[src/rtl/booth_mult_arbiter_if.sv]
// Request/response bundle between the requesters, the arbiter and the result consumer.
// The arbiter takes the slave side; requesters and the consumer take the master side.
interface booth_mult_arbiter_if #(
    parameter int NUM_REQ = 4,
    parameter int ID_W    = $clog2(NUM_REQ)
);
    logic [NUM_REQ-1:0]    req_valid;
    logic [16*NUM_REQ-1:0] req_a;
    logic [16*NUM_REQ-1:0] req_b;
    logic [NUM_REQ-1:0]    req_ready;
    logic                  resp_valid;
    logic                  resp_ready;
    logic [ID_W-1:0]       resp_id;
    logic [31:0]           resp_result;

    modport master (
        output req_valid, req_a, req_b, resp_ready,
        input  req_ready, resp_valid, resp_id, resp_result
    );

    modport slave (
        input  req_valid, req_a, req_b, resp_ready,
        output req_ready, resp_valid, resp_id, resp_result
    );
endinterface

[src/rtl/booth_mult_arbiter.sv]
// Round-robin arbiter that shares one serially loaded Booth multiplier among NUM_REQ
// requesters and returns each product with its owner's ID on a valid/ready port.
module booth_mult_arbiter #(
    parameter int NUM_REQ     = 4,
    parameter int MUL_LATENCY = 17,
    parameter int ID_W        = $clog2(NUM_REQ)
) (
    input  logic                clk,
    input  logic                rst,
    booth_mult_arbiter_if.slave bus,
    output logic                busy,
    output logic                mul_start,
    output logic [15:0]         mul_data_in,
    input  logic [31:0]         mul_result
);
    localparam int CNT_W = (MUL_LATENCY > 1) ? $clog2(MUL_LATENCY) : 1;
    localparam logic [CNT_W-1:0] CNT_LOAD = CNT_W'(MUL_LATENCY - 1);

    typedef enum logic [2:0] {IDLE, START, LOAD_A, LOAD_B, WAIT, RESP} state_t;

    state_t             state;
    state_t             state_nxt;
    logic [ID_W-1:0]    rr_ptr;
    logic [ID_W-1:0]    gnt_idx;
    logic [ID_W-1:0]    gnt_id;
    logic               gnt_found;
    logic [CNT_W-1:0]   wait_cnt;
    logic signed [15:0] sel_a;
    logic signed [15:0] sel_b;
    logic signed [15:0] op_a;
    logic signed [15:0] op_b;
    logic signed [31:0] result;
    logic [ID_W-1:0]    result_id;

    // Lowest pending index at or after rr_ptr wins; otherwise wrap to the lowest pending index.
    always_comb begin
        gnt_found = 1'b0;
        gnt_idx   = '0;
        for (int i = NUM_REQ - 1; i >= 0; i--) begin
            if (bus.req_valid[i]) begin
                gnt_found = 1'b1;
                gnt_idx   = ID_W'(i);
            end
        end
        for (int i = NUM_REQ - 1; i >= 0; i--) begin
            if (bus.req_valid[i] && (ID_W'(i) >= rr_ptr)) gnt_idx = ID_W'(i);
        end
        sel_a = '0;
        sel_b = '0;
        for (int i = 0; i < NUM_REQ; i++) begin
            if (gnt_idx == ID_W'(i)) begin
                sel_a = bus.req_a[16*i +: 16];
                sel_b = bus.req_b[16*i +: 16];
            end
        end
    end

    always_ff @(posedge clk) begin
        if (rst) state <= IDLE;
        else     state <= state_nxt;
    end

    always_comb begin
        state_nxt = state;
        case (state)
            IDLE:    if (gnt_found) state_nxt = START;
            START:   state_nxt = LOAD_A;
            LOAD_A:  state_nxt = LOAD_B;
            LOAD_B:  state_nxt = WAIT;
            WAIT:    if (wait_cnt == '0) state_nxt = RESP;
            RESP:    if (bus.resp_ready) state_nxt = IDLE;
            default: state_nxt = IDLE;
        endcase
    end

    always_comb begin
        bus.req_ready  = '0;
        if (state == IDLE && gnt_found && !rst) bus.req_ready = NUM_REQ'(1) << gnt_idx;
        busy           = (state != IDLE);
        mul_start      = (state == START);
        bus.resp_valid = (state == RESP);
        case (state)
            LOAD_A:  mul_data_in = op_a;
            LOAD_B:  mul_data_in = op_b;
            default: mul_data_in = '0;
        endcase
    end

    always_ff @(posedge clk) begin
        if (rst) begin
            rr_ptr    <= '0;
            wait_cnt  <= '0;
            result    <= '0;
            result_id <= '0;
        end else begin
            if (state == IDLE && gnt_found)
                rr_ptr <= (gnt_idx == ID_W'(NUM_REQ - 1)) ? '0 : gnt_idx + 1'b1;
            if (state == LOAD_B)
                wait_cnt <= CNT_LOAD;
            else if (state == WAIT && wait_cnt != '0)
                wait_cnt <= wait_cnt - 1'b1;
            if (state == WAIT && wait_cnt == '0) begin
                result    <= mul_result;
                result_id <= gnt_id;
            end
        end
    end

    // Operand capture at grant; these hold data only and need no reset.
    always_ff @(posedge clk) begin
        if (state == IDLE && gnt_found) begin
            op_a   <= sel_a;
            op_b   <= sel_b;
            gnt_id <= gnt_idx;
        end
    end

    assign bus.resp_result = result;
    assign bus.resp_id     = result_id;
endmodule

[src/flat_wrapper.sv]
// flat-port wrapper written by rule: the top's interface ports become plain ports
module booth_mult_arbiter_flat 
#(
    parameter int NUM_REQ     = 4,
    parameter int MUL_LATENCY = 17,
    parameter int ID_W        = $clog2(NUM_REQ)
)
  (clk, rst, busy, mul_start, mul_data_in, mul_result, bus_req_valid, bus_req_a, bus_req_b, bus_resp_ready, bus_req_ready, bus_resp_valid, bus_resp_id, bus_resp_result);
  booth_mult_arbiter_if #(.NUM_REQ(NUM_REQ), .ID_W(ID_W)) bus_i ();
  input  logic clk;
  input  logic rst;
  output logic busy;
  output logic mul_start;
  output logic [15:0] mul_data_in;
  input  logic [31:0] mul_result;
  input wire logic [$bits(bus_i.req_valid)-1:0] bus_req_valid;
  input wire logic [$bits(bus_i.req_a)-1:0] bus_req_a;
  input wire logic [$bits(bus_i.req_b)-1:0] bus_req_b;
  input wire logic [$bits(bus_i.resp_ready)-1:0] bus_resp_ready;
  output wire logic [$bits(bus_i.req_ready)-1:0] bus_req_ready;
  output wire logic [$bits(bus_i.resp_valid)-1:0] bus_resp_valid;
  output wire logic [$bits(bus_i.resp_id)-1:0] bus_resp_id;
  output wire logic [$bits(bus_i.resp_result)-1:0] bus_resp_result;
  assign bus_i.req_valid = bus_req_valid;
  assign bus_i.req_a = bus_req_a;
  assign bus_i.req_b = bus_req_b;
  assign bus_i.resp_ready = bus_resp_ready;
  assign bus_req_ready = bus_i.req_ready;
  assign bus_resp_valid = bus_i.resp_valid;
  assign bus_resp_id = bus_i.resp_id;
  assign bus_resp_result = bus_i.resp_result;
  booth_mult_arbiter #(.NUM_REQ(NUM_REQ), .MUL_LATENCY(MUL_LATENCY), .ID_W(ID_W)) u_core (.clk(clk), .rst(rst), .bus(bus_i), .busy(busy), .mul_start(mul_start), .mul_data_in(mul_data_in), .mul_result(mul_result));
endmodule
[config.mk]
export PLATFORM = asap7
export DESIGN_NAME = booth_mult_arbiter_flat
export DESIGN_NICKNAME = d
export VERILOG_FILES = /design/src/rtl/booth_mult_arbiter_if.sv /design/src/rtl/booth_mult_arbiter.sv /design/src/flat_wrapper.sv
export SDC_FILE = /design/constraint.sdc
export NUM_CORES = 1
export LEC_CHECK = 0
export ABC_AREA = 1
export BUFFER_PORTS_ARGS = -buffer_cell BUFx2_ASAP7_75t_R
export CAP_MARGIN = 20
export CORE_ASPECT_RATIO = 0.7
export CORE_MARGIN = 0.75
export CORE_UTILIZATION = 55
export CORNER = BC
export CTS_BUF_LIST = BUFx16f_ASAP7_75t_R
export CTS_CLUSTER_DIAMETER = 25
export DETAILED_ROUTE_END_ITERATION = 10
export GPL_TIMING_DRIVEN = 0
export PLACE_DENSITY = 0.87
export SYNTH_ARGS = -nofsm -noshare
export SYNTH_HDL_FRONTEND = slang
export SYNTH_SLANG_ARGS = --single-unit
[constraint.sdc]
# times in ps, capacitances in fF
create_clock -name clk -period 860 [get_ports clk]
set_clock_uncertainty 10 [all_clocks]
set_input_delay 215 -clock clk [delete_from_list [all_inputs] [get_ports clk]]
set_output_delay 215 -clock clk [all_outputs]
set_load 5 [all_outputs]
==> flow_summary.toml, run 1 <==
[logic_synthesis]
synth_fp_nets = 844
synthTopCellsByArea = "DFFHQNx1 29%, OA21x2 12%, NOR3x1 9.2%, INVx1 8.5%, AOI21x1 7.8%"
ys_async_sr_fraction_pct = 0
synth_common_cells = "152 x INVx1, 89 x OA21x2, 78 x DFFHQNx1"
synth.avg_cell_area_um2 = 0.1153
ys_types = 25
synth-seq-cells = 78
ys_warn_count = 1
yosysSeqAreaShare_pct = 29.13
yosysTopAreaCell = "DFFHQNx1"
synth_ff_type = "DFFHQNx1"
synth_top_area_share_pct = 29.13
synth_cells = 677
syn_area_um2 = 78.09
synth_most_common_cell = "INVx1"

[detailed_routing]
postRouteAntennaNets = 0
num_vias = 6484
post-route-drc-count = 0
via_per_inst = 6.583
dr.pass1.iters = 3
drt_iter0_markers = 87
routedWlPerCell_um = 1.887
totalWireLength_um = 1859

[worst_hold_path]
min_path_type = "register to register"
min_from = "u_core.gnt_id[1]"
hold_depth = 1
worstHoldEndpoint = "u_core.bus.resp_id[1]"

[timing]
fmax_mhz = 1602
tns_ps = 0
post-route-period-util_pct = 72.59
tightestPinTransition_ps = 62.91
hold_ws_ps = 28.02
fin_ws_ps = 235.8
min_period_ps = 624.2
setup_viol = 0
relSlewSlack_pct = 80.34
final-hold-violation-count = 0
rsz0062_at_grt = "no"
finalMaxSlewViolations = 0

[setup_path]
rr_startpoint = "u_core.rr_ptr[1]"
reg2reg_depth = 9
cpLargestDelayFamily = "buffers and inverters"
ff2ff_setup_slack_ps = 627
timing.rr.end = "u_core.op_b[7]"
crit_buf_inv = 4
crit_path_top_delay_cell = "NOR2x1"
path_cells = "BUFx3 -> NOR2x1 -> NAND2x1 -> INVx1 -> OAI21x1 -> NOR2x1 -> BUFx3 -> AND3x1 -> BUFx2"
arrival_ps = 399
end_kind = "output port"
cp_max_fo = 10
cp.required_ps = 635
cp-start-kind = "input port"
crit_type = "input port to output port"
cp_slowest_stage_delay_ps = 33

[clock_tree]
clk_path_buf_depth = 2
cts-buffers-inserted = 9
cts_root_buffer = "BUFx16f"
clk_latency_ps = 38
h-tree-depth = 3
clock_sinks = 78
clk_pin_slew_ps = 9
postCtsHoldBufs = 0
cts_resized = 0
cts_setup_buffers = 0
tritoncts = "done"

[global_routing]
grt_max_degree = 15
grt_pass1_vias = 6348
grt_usage_pct = 12.82
grt_pass1_wl_um = 2998
gr-total-overflow = 0

[placed_design]
dpl_cell_area_um2 = 96.23
dp_hpwl_um = 1527
gp_congestion = 0.5840
place_ws_ps = 239.5
io_buffer_count = 220
dp_cells = 969

[power_and_ir_drop]
ir_worst_vdd_mv = 2.181
power_density_mw_per_mm2 = 5953
p_leak_nw = 61.36
p_total_uw = 595.1

[floorplanning]
core.rowCount = 36
die_h_um = 11.47
core-area_um2 = 138.0
ios = 224
dieArea_um2 = 180.5
die_x_um = 15.74
initial_core_util_pct = 56.57

[layout]
final_nets = 1075
finalInstanceArea_um2 = 99.96
layout-drive-gt1-share_pct = 45.45
final_cells = 985
area_growth_pct = 28.01
diodes = 0
final_util_pct = 72.41

[run]
maxCapViolCount = 0

[status]
status = "completed"
## cell type report
class | count | area [um^2]
multi-input cells | 402 | 44.80
fillers | 739 | 38.08
flip-flops and latches | 78 | 22.74
repair buffers | 220 | 16.04
inverters | 152 | 6.648
plain buffers | 45 | 3.893
clock buffers | 10 | 3.208
well taps | 72 | 2.100
clock inverters | 6 | 0.5249
## worst register-to-register path, stage by stage (launching register included)
cell,delay [ps]
DFFHQNx1,53
INVx1,23
NOR2x1,16
INVx1,9
NAND2x1,17
BUFx4f,26
BUFx3,28
AND3x1,24
NOR2x1,11
AOI21x1,9
## sequential cells by signal, summed over array words and instances (netlist names)
register                flops
u_core.op_a                16
u_core.state                3
u_core.bus.resp_id          2
u_core.gnt_id               2
u_core.wait_cnt             5
u_core.rr_ptr               2
u_core.bus.resp_result     32
u_core.op_b                16
## placed cells by master, fill, tap and decap left out, types with 2 or more instances in the layout
master	netlist	final
NAND3x1	34	34
AND2x2	38	38
NAND2x1	35	35
INVx5	0	2
BUFx4f	2	2
BUFx2	31	251
INVx1	152	152
DFFHQNx1	78	78
AND3x1	24	24
OAI21x1	5	5
OR4x1	2	2
NOR2x1	45	45
OA21x2	89	89
AOI21x1	52	52
BUFx6f	3	3
NOR3x1	45	45
OA211x2	2	2
OR2x2	3	3
AO21x1	5	5
INVx3	0	2
BUFx3	8	8
BUFx16f	0	10
NAND2x2	2	2
AO32x1	16	16
AND4x1	3	3
## worst max-delay path by stage
| stage | cells past startpoint | from | endpoint |
|---|---|---|---|
| after floorplan | 8 | bus_req_valid[1] | bus_req_ready[0] |
| final | 9 | bus_req_valid[1] | bus_req_ready[2] |
| after detailed placement | 9 | bus_req_valid[1] | bus_req_ready[2] |
| after global placement | 9 | bus_req_valid[1] | bus_req_ready[2] |
| after CTS | 9 | bus_req_valid[1] | bus_req_ready[0] |
| after global routing | 9 | bus_req_valid[1] | bus_req_ready[2] |
## cells by family (layout without fill, tap and decap cells)
logic type | Yosys count | after routing | share of synthesized area (%)
and+or+nand+nor | 231 | 231 | 33.50
AOI/OAI and AO/OA | 171 | 171 | 23.88
DFF | 78 | 78 | 29.13
buffers and inverters | 197 | 433 | 13.50
## layer usage
layer | GRT usage [%] | wire length [um] | vias up
M3 | 22.56 | 757 | 500
M7 | 0 | 0 | -
M5 | 4.896 | 128 | 0
M2 | 31.07 | 724 | 3201
M1 | - | - | 2620
M4 | 4.675 | 249 | 163
M6 | 0 | 0 | 0
## report_power, final
part	internal, mW	switching, mW	total (mW)
combinational	0.0948	0.128	0.223
sequential	0.183	0.0152	0.198
clock	0.110	0.0648	0.174
total	0.387	0.208	0.595
Note: power is estimated with default switching activity, not from simulation.
==> run 2: changes to the inputs <==
Settings changed: CORE_UTILIZATION 55 to 52, PLACE_DENSITY 0.87 to 0.83.
Clock period 860 ps to 610 ps, I/O delays scaled along.
==> run 2 against run 1 <==
Effect of this change:
- via count is 0.20% lower
- largest cell class unchanged
- combinational power increased by 41%
- cell count increased by 0.20%
- highest routed layer unchanged
==> flow_summary.toml, run 2 (synthesis gave the netlist of run 1 again) <==
[status]
status = "completed"

[layout]
layout_commonest_cell = "BUFx2"
layout-drive-gt1-share_pct = 45.35
final_cells = 987
final_cell_mix = "251 x BUFx2, 153 x INVx1, 89 x OA21x2"
finalInstanceArea_um2 = 100.1
final_nets = 1075
diodes = 0
largest_register_ffs = 32
area_growth_pct = 28.23
fillers = 768

[clock_tree]
tritoncts = "done"
cts-buffers-inserted = 9
cts_resized = 0
cts_root_buffer = "BUFx16f"
h-tree-depth = 3
cts_setup_buffers = 0
clock_sinks = 78
postCtsHoldBufs = 0
clk_latency_ps = 37
clk_pin_slew_ps = 9
clk_path_buf_depth = 2

[floorplanning]
core-area_um2 = 146.2
dieArea_um2 = 189.7
die_x_um = 16.15
core.rowCount = 37
die_h_um = 11.75
ios = 224
initial_core_util_pct = 53.42

[detailed_routing]
via_per_inst = 6.556
dr.max_layer_used = "M5"
dr.pass1.iters = 2
routedWlPerCell_um = 1.917
wl_m2_um = 740
wl_m3_um = 780
totalWireLength_um = 1892
post-route-drc-count = 0
dr_wl_m4_um = 271
num_vias = 6471
drt_iter0_markers = 75
postRouteAntennaNets = 0

[setup_path]
timing.rr.end = "u_core.op_b[1]"
arrival_ps = 338
reg2reg_depth = 9
ff2ff_setup_slack_ps = 377
end_kind = "output port"
rr_startpoint = "u_core.rr_ptr[1]"
cp_max_fo = 10
cp.required_ps = 448
crit_type = "input port to output port"
cp-start-kind = "input port"

[timing]
min_period_ps = 500.1
final-hold-violation-count = 0
hold_ws_ps = 28.13
tightestPinTransition_ps = 61.26
post-route-period-util_pct = 81.99
rsz0062_at_grt = "no"
fin_ws_ps = 109.9
fmax_mhz = 1999
tns_ps = 0
relSlewSlack_pct = 80.86
setup_viol = 0
finalMaxSlewViolations = 0

[placed_design]
place_ws_ps = 115.1
io_buffer_count = 220
dp_cells = 971
gp_congestion = 0.5876
dpl_cell_area_um2 = 96.29
dp_hpwl_um = 1539

[power_and_ir_drop]
ir_worst_vdd_mv = 3.662
p_sw_uw = 287.3
p_comb_share_pct = 37.1
pwr-share-seq_pct = 33.1
power_density_mw_per_mm2 = 8441
clkPwrFrac_pct = 29.8
p_int_uw = 557.9
p_sw_share_pct = 33.99
p_leak_nw = 61.49

[global_routing]
grt_max_degree = 14
grt_pass1_vias = 6140
grt_usage_pct = 12.02
gr-total-overflow = 0
grt_pass1_wl_um = 2917

[worst_hold_path]
min_path_type = "register to register"
hold_depth = 1
min_from = "u_core.gnt_id[1]"
worstHoldEndpoint = "u_core.bus.resp_id[1]"

[run]
maxCapViolCount = 0
[run 2: layout make-up]
type | instances | area (um^2) | share of cell area [%]
multi-input combinational | 402 | 44.80 | 44.74
clock buffer | 11 | 3.528 | 3.524
buffer | 45 | 3.893 | 3.888
sequential | 78 | 22.74 | 22.71
tap | 74 | 2.158 | 2.155
inverter | 152 | 6.648 | 6.640
timing repair buffer | 220 | 16.04 | 16.02
clock inverter | 5 | 0.3208 | 0.3203
[run 2: worst max-delay path by stage]
stage / start / end
after floorplan: bus_req_valid[1] / bus_req_ready[0]
after CTS: bus_req_valid[1] / bus_req_ready[2]
after global placement: bus_req_valid[1] / bus_req_ready[1]
final: bus_req_valid[1] / bus_req_ready[2]
after global routing: bus_req_valid[1] / bus_req_ready[2]
after detailed placement: bus_req_valid[1] / bus_req_ready[2]
[run 2: stage by stage]
stage | util, % | power (mW)
6_report | 68.50 | 0.8452
5_1_grt | 68.50 | 0.8656
4_1_cts | 68.50 | 0.8459
3_5_place_dp | 65.86 | 0.5960
3_3_place_gp | 65.86 | 0.5941
2_1_floorplan | - | 0.5310
[run 2: per-layer routing]
layer	up-vias	global-route usage, %
M7	-	0
M6	0	0
M5	0	3.334
M4	138	5.302
M3	509	21.23
M2	3204	29.24
M1	2620	-
[run 2: critical path: stages]
cell and delay (ps):
BUFx3 15, NOR2x1 11, NAND2x1 12, INVx1 10
OAI21x1 31, NOR2x1 33, BUFx3 32, AND3x1 15
BUFx2 19
[run 2: power groups by stage]
stage	Combinational (mW)	Sequential, mW	Clock [mW]
3_3_place_gp	0.311	0.283	0
4_1_cts	0.313	0.279	0.253
2_1_floorplan	0.250	0.281	0
3_5_place_dp	0.312	0.284	0
6_report	0.314	0.280	0.252
5_1_grt	0.326	0.281	0.258
==> run 3: changes to the inputs <==
Settings changed: CORE_UTILIZATION 52 to 47, PLACE_DENSITY 0.83 to 0.79.
Clock period 610 ps to 400 ps, I/O delays scaled along.
==> run 3 against run 2 <==
Effect of this change:
- core utilization is 6.8 points lower
- sequential power up 52%
- clock power grew 42%
- power is 49% higher
- global-route usage fell by 0.76 points
- largest cell class unchanged
- worst hold slack got worse by 2.2 ps
==> flow_summary.toml, run 3 (synthesis gave the netlist of run 1 again) <==
[placed_design]
io_buffer_count = 220
gp_congestion = 0.5813
dp_hpwl_um = 1596
dp_cells = 975
place_ws_ps = 11.49

[run]
maxCapViolCount = 0

[floorplanning]
initial_core_util_pct = 48.19
core-area_um2 = 162.1
core.rowCount = 39
dieArea_um2 = 207.7
die_h_um = 12.28
die_x_um = 16.91
ios = 224

[detailed_routing]
totalWireLength_um = 1931
drt_iter0_markers = 63
via_per_inst = 6.426
dr.pass1.iters = 3
num_vias = 6368
postRouteAntennaNets = 0
post-route-drc-count = 0
routedWlPerCell_um = 1.949

[timing]
finalMaxSlewViolations = 0
setup_viol = 0
min_period_ps = 391.1
tightestPinTransition_ps = 60.51
relSlewSlack_pct = 81.09
fmax_mhz = 2557
post-route-period-util_pct = 97.78
rsz0062_at_grt = "no"
fin_ws_ps = 8.891
tns_ps = 0
final-hold-violation-count = 0

[setup_path]
cp-start-kind = "input port"
ff2ff_setup_slack_ps = 163
crit_type = "input port to output port"
cp.required_ps = 290
arrival_ps = 281
end_kind = "output port"
cp_max_fo = 10

[layout]
diodes = 0
layout_commonest_cell = "BUFx2"
final_util_pct = 61.67
final_cells = 991
layout-drive-gt1-share_pct = 45.35
fillers = 903
final_cell_mix = "251 x BUFx2, 153 x INVx1, 89 x OA21x2"
final_nets = 1075
area_growth_pct = 27.99
largest_register_ffs = 32

[clock_tree]
cts_setup_buffers = 0
clk_pin_slew_ps = 9
postCtsHoldBufs = 0
clk_path_buf_depth = 2
clock_sinks = 78
h-tree-depth = 3
cts-buffers-inserted = 9
tritoncts = "done"
cts_root_buffer = "BUFx16f"
cts_resized = 0
clk_latency_ps = 37

[global_routing]
grt_pass1_wl_um = 2965
grt-busiest-layer = "M2"
grt_max_degree = 13
use_m3_pct = 20.29
gr-total-overflow = 0
grt_usage_pct = 11.26
grt_pass1_vias = 6293
use_m4_pct = 5.049
m2_usage_pct = 26.27

[power_and_ir_drop]
ir_worst_vdd_mv = 4.664
power_density_mw_per_mm2 = 12630
p_leak_nw = 61.14
p_total_mw = 1.262

[worst_hold_path]
min_path_type = "register to register"

[status]
status = "completed"
-- run 3: changes by cell type in the layout (fill, tap and decap cells not counted) --
| cell | change |
|---|---|
| INVx2 | +2 |
| BUFx16f | -1 |
| INVx5 | -1 |
-- run 3: through the flow --
stage / instance area (um^2) / hold WS, ps
2_1_floorplan: 78.09 / 26.52
3_3_place_gp: 96.40 / 27.16
3_5_place_dp: 96.40 / 27.93
4_1_cts: 99.95 / 27.06
5_1_grt: 99.95 / 27.39
6_report: 99.95 / 25.89
-- run 3: critical path: stages --
cell and delay (ps):
BUFx3 15, NOR2x1 11, NAND2x1 12, INVx1 9, OAI21x1 30, NOR2x1 33
BUFx3 31, AND3x1 15, BUFx2 19
-- run 3: area by class of cell --
class | count | area, um^2 | area share, %
clock buffers | 10 | 3.208 | 3.209
plain buffers | 45 | 3.893 | 3.895
repair buffers | 220 | 16.04 | 16.05
flip-flops and latches | 78 | 22.74 | 22.76
clock inverters | 6 | 0.3353 | 0.3355
multi-input cells | 402 | 44.80 | 44.83
inverters | 152 | 6.648 | 6.652
well taps | 78 | 2.274 | 2.276
-- run 3: path summary, 6_finish.rpt --
path,startpoint,endpoint,cells past startpoint
setup / recovery,bus_req_valid[1],bus_req_ready[2],9
hold / removal,u_core.gnt_id[1],u_core.bus.resp_id[1],1
setup reg to reg,u_core.rr_ptr[1],u_core.op_b[13],10
hold reg to reg,u_core.gnt_id[1],u_core.bus.resp_id[1],1
-- run 3: power by group --
group	internal [mW]	total, mW	switching [mW]
Clock	0.231	0.357	0.126
Sequential	0.394	0.425	0.0312
Combinational	0.204	0.480	0.277
-- run 3: layer usage --
metal	routed length, um	vias up	part of all wire [%]
M6	0	0	0
M4	248	145	13
M5	120	0	6.2
M1	-	2620	-
M3	815	443	42
M7	0	-	0
M2	747	3160	39
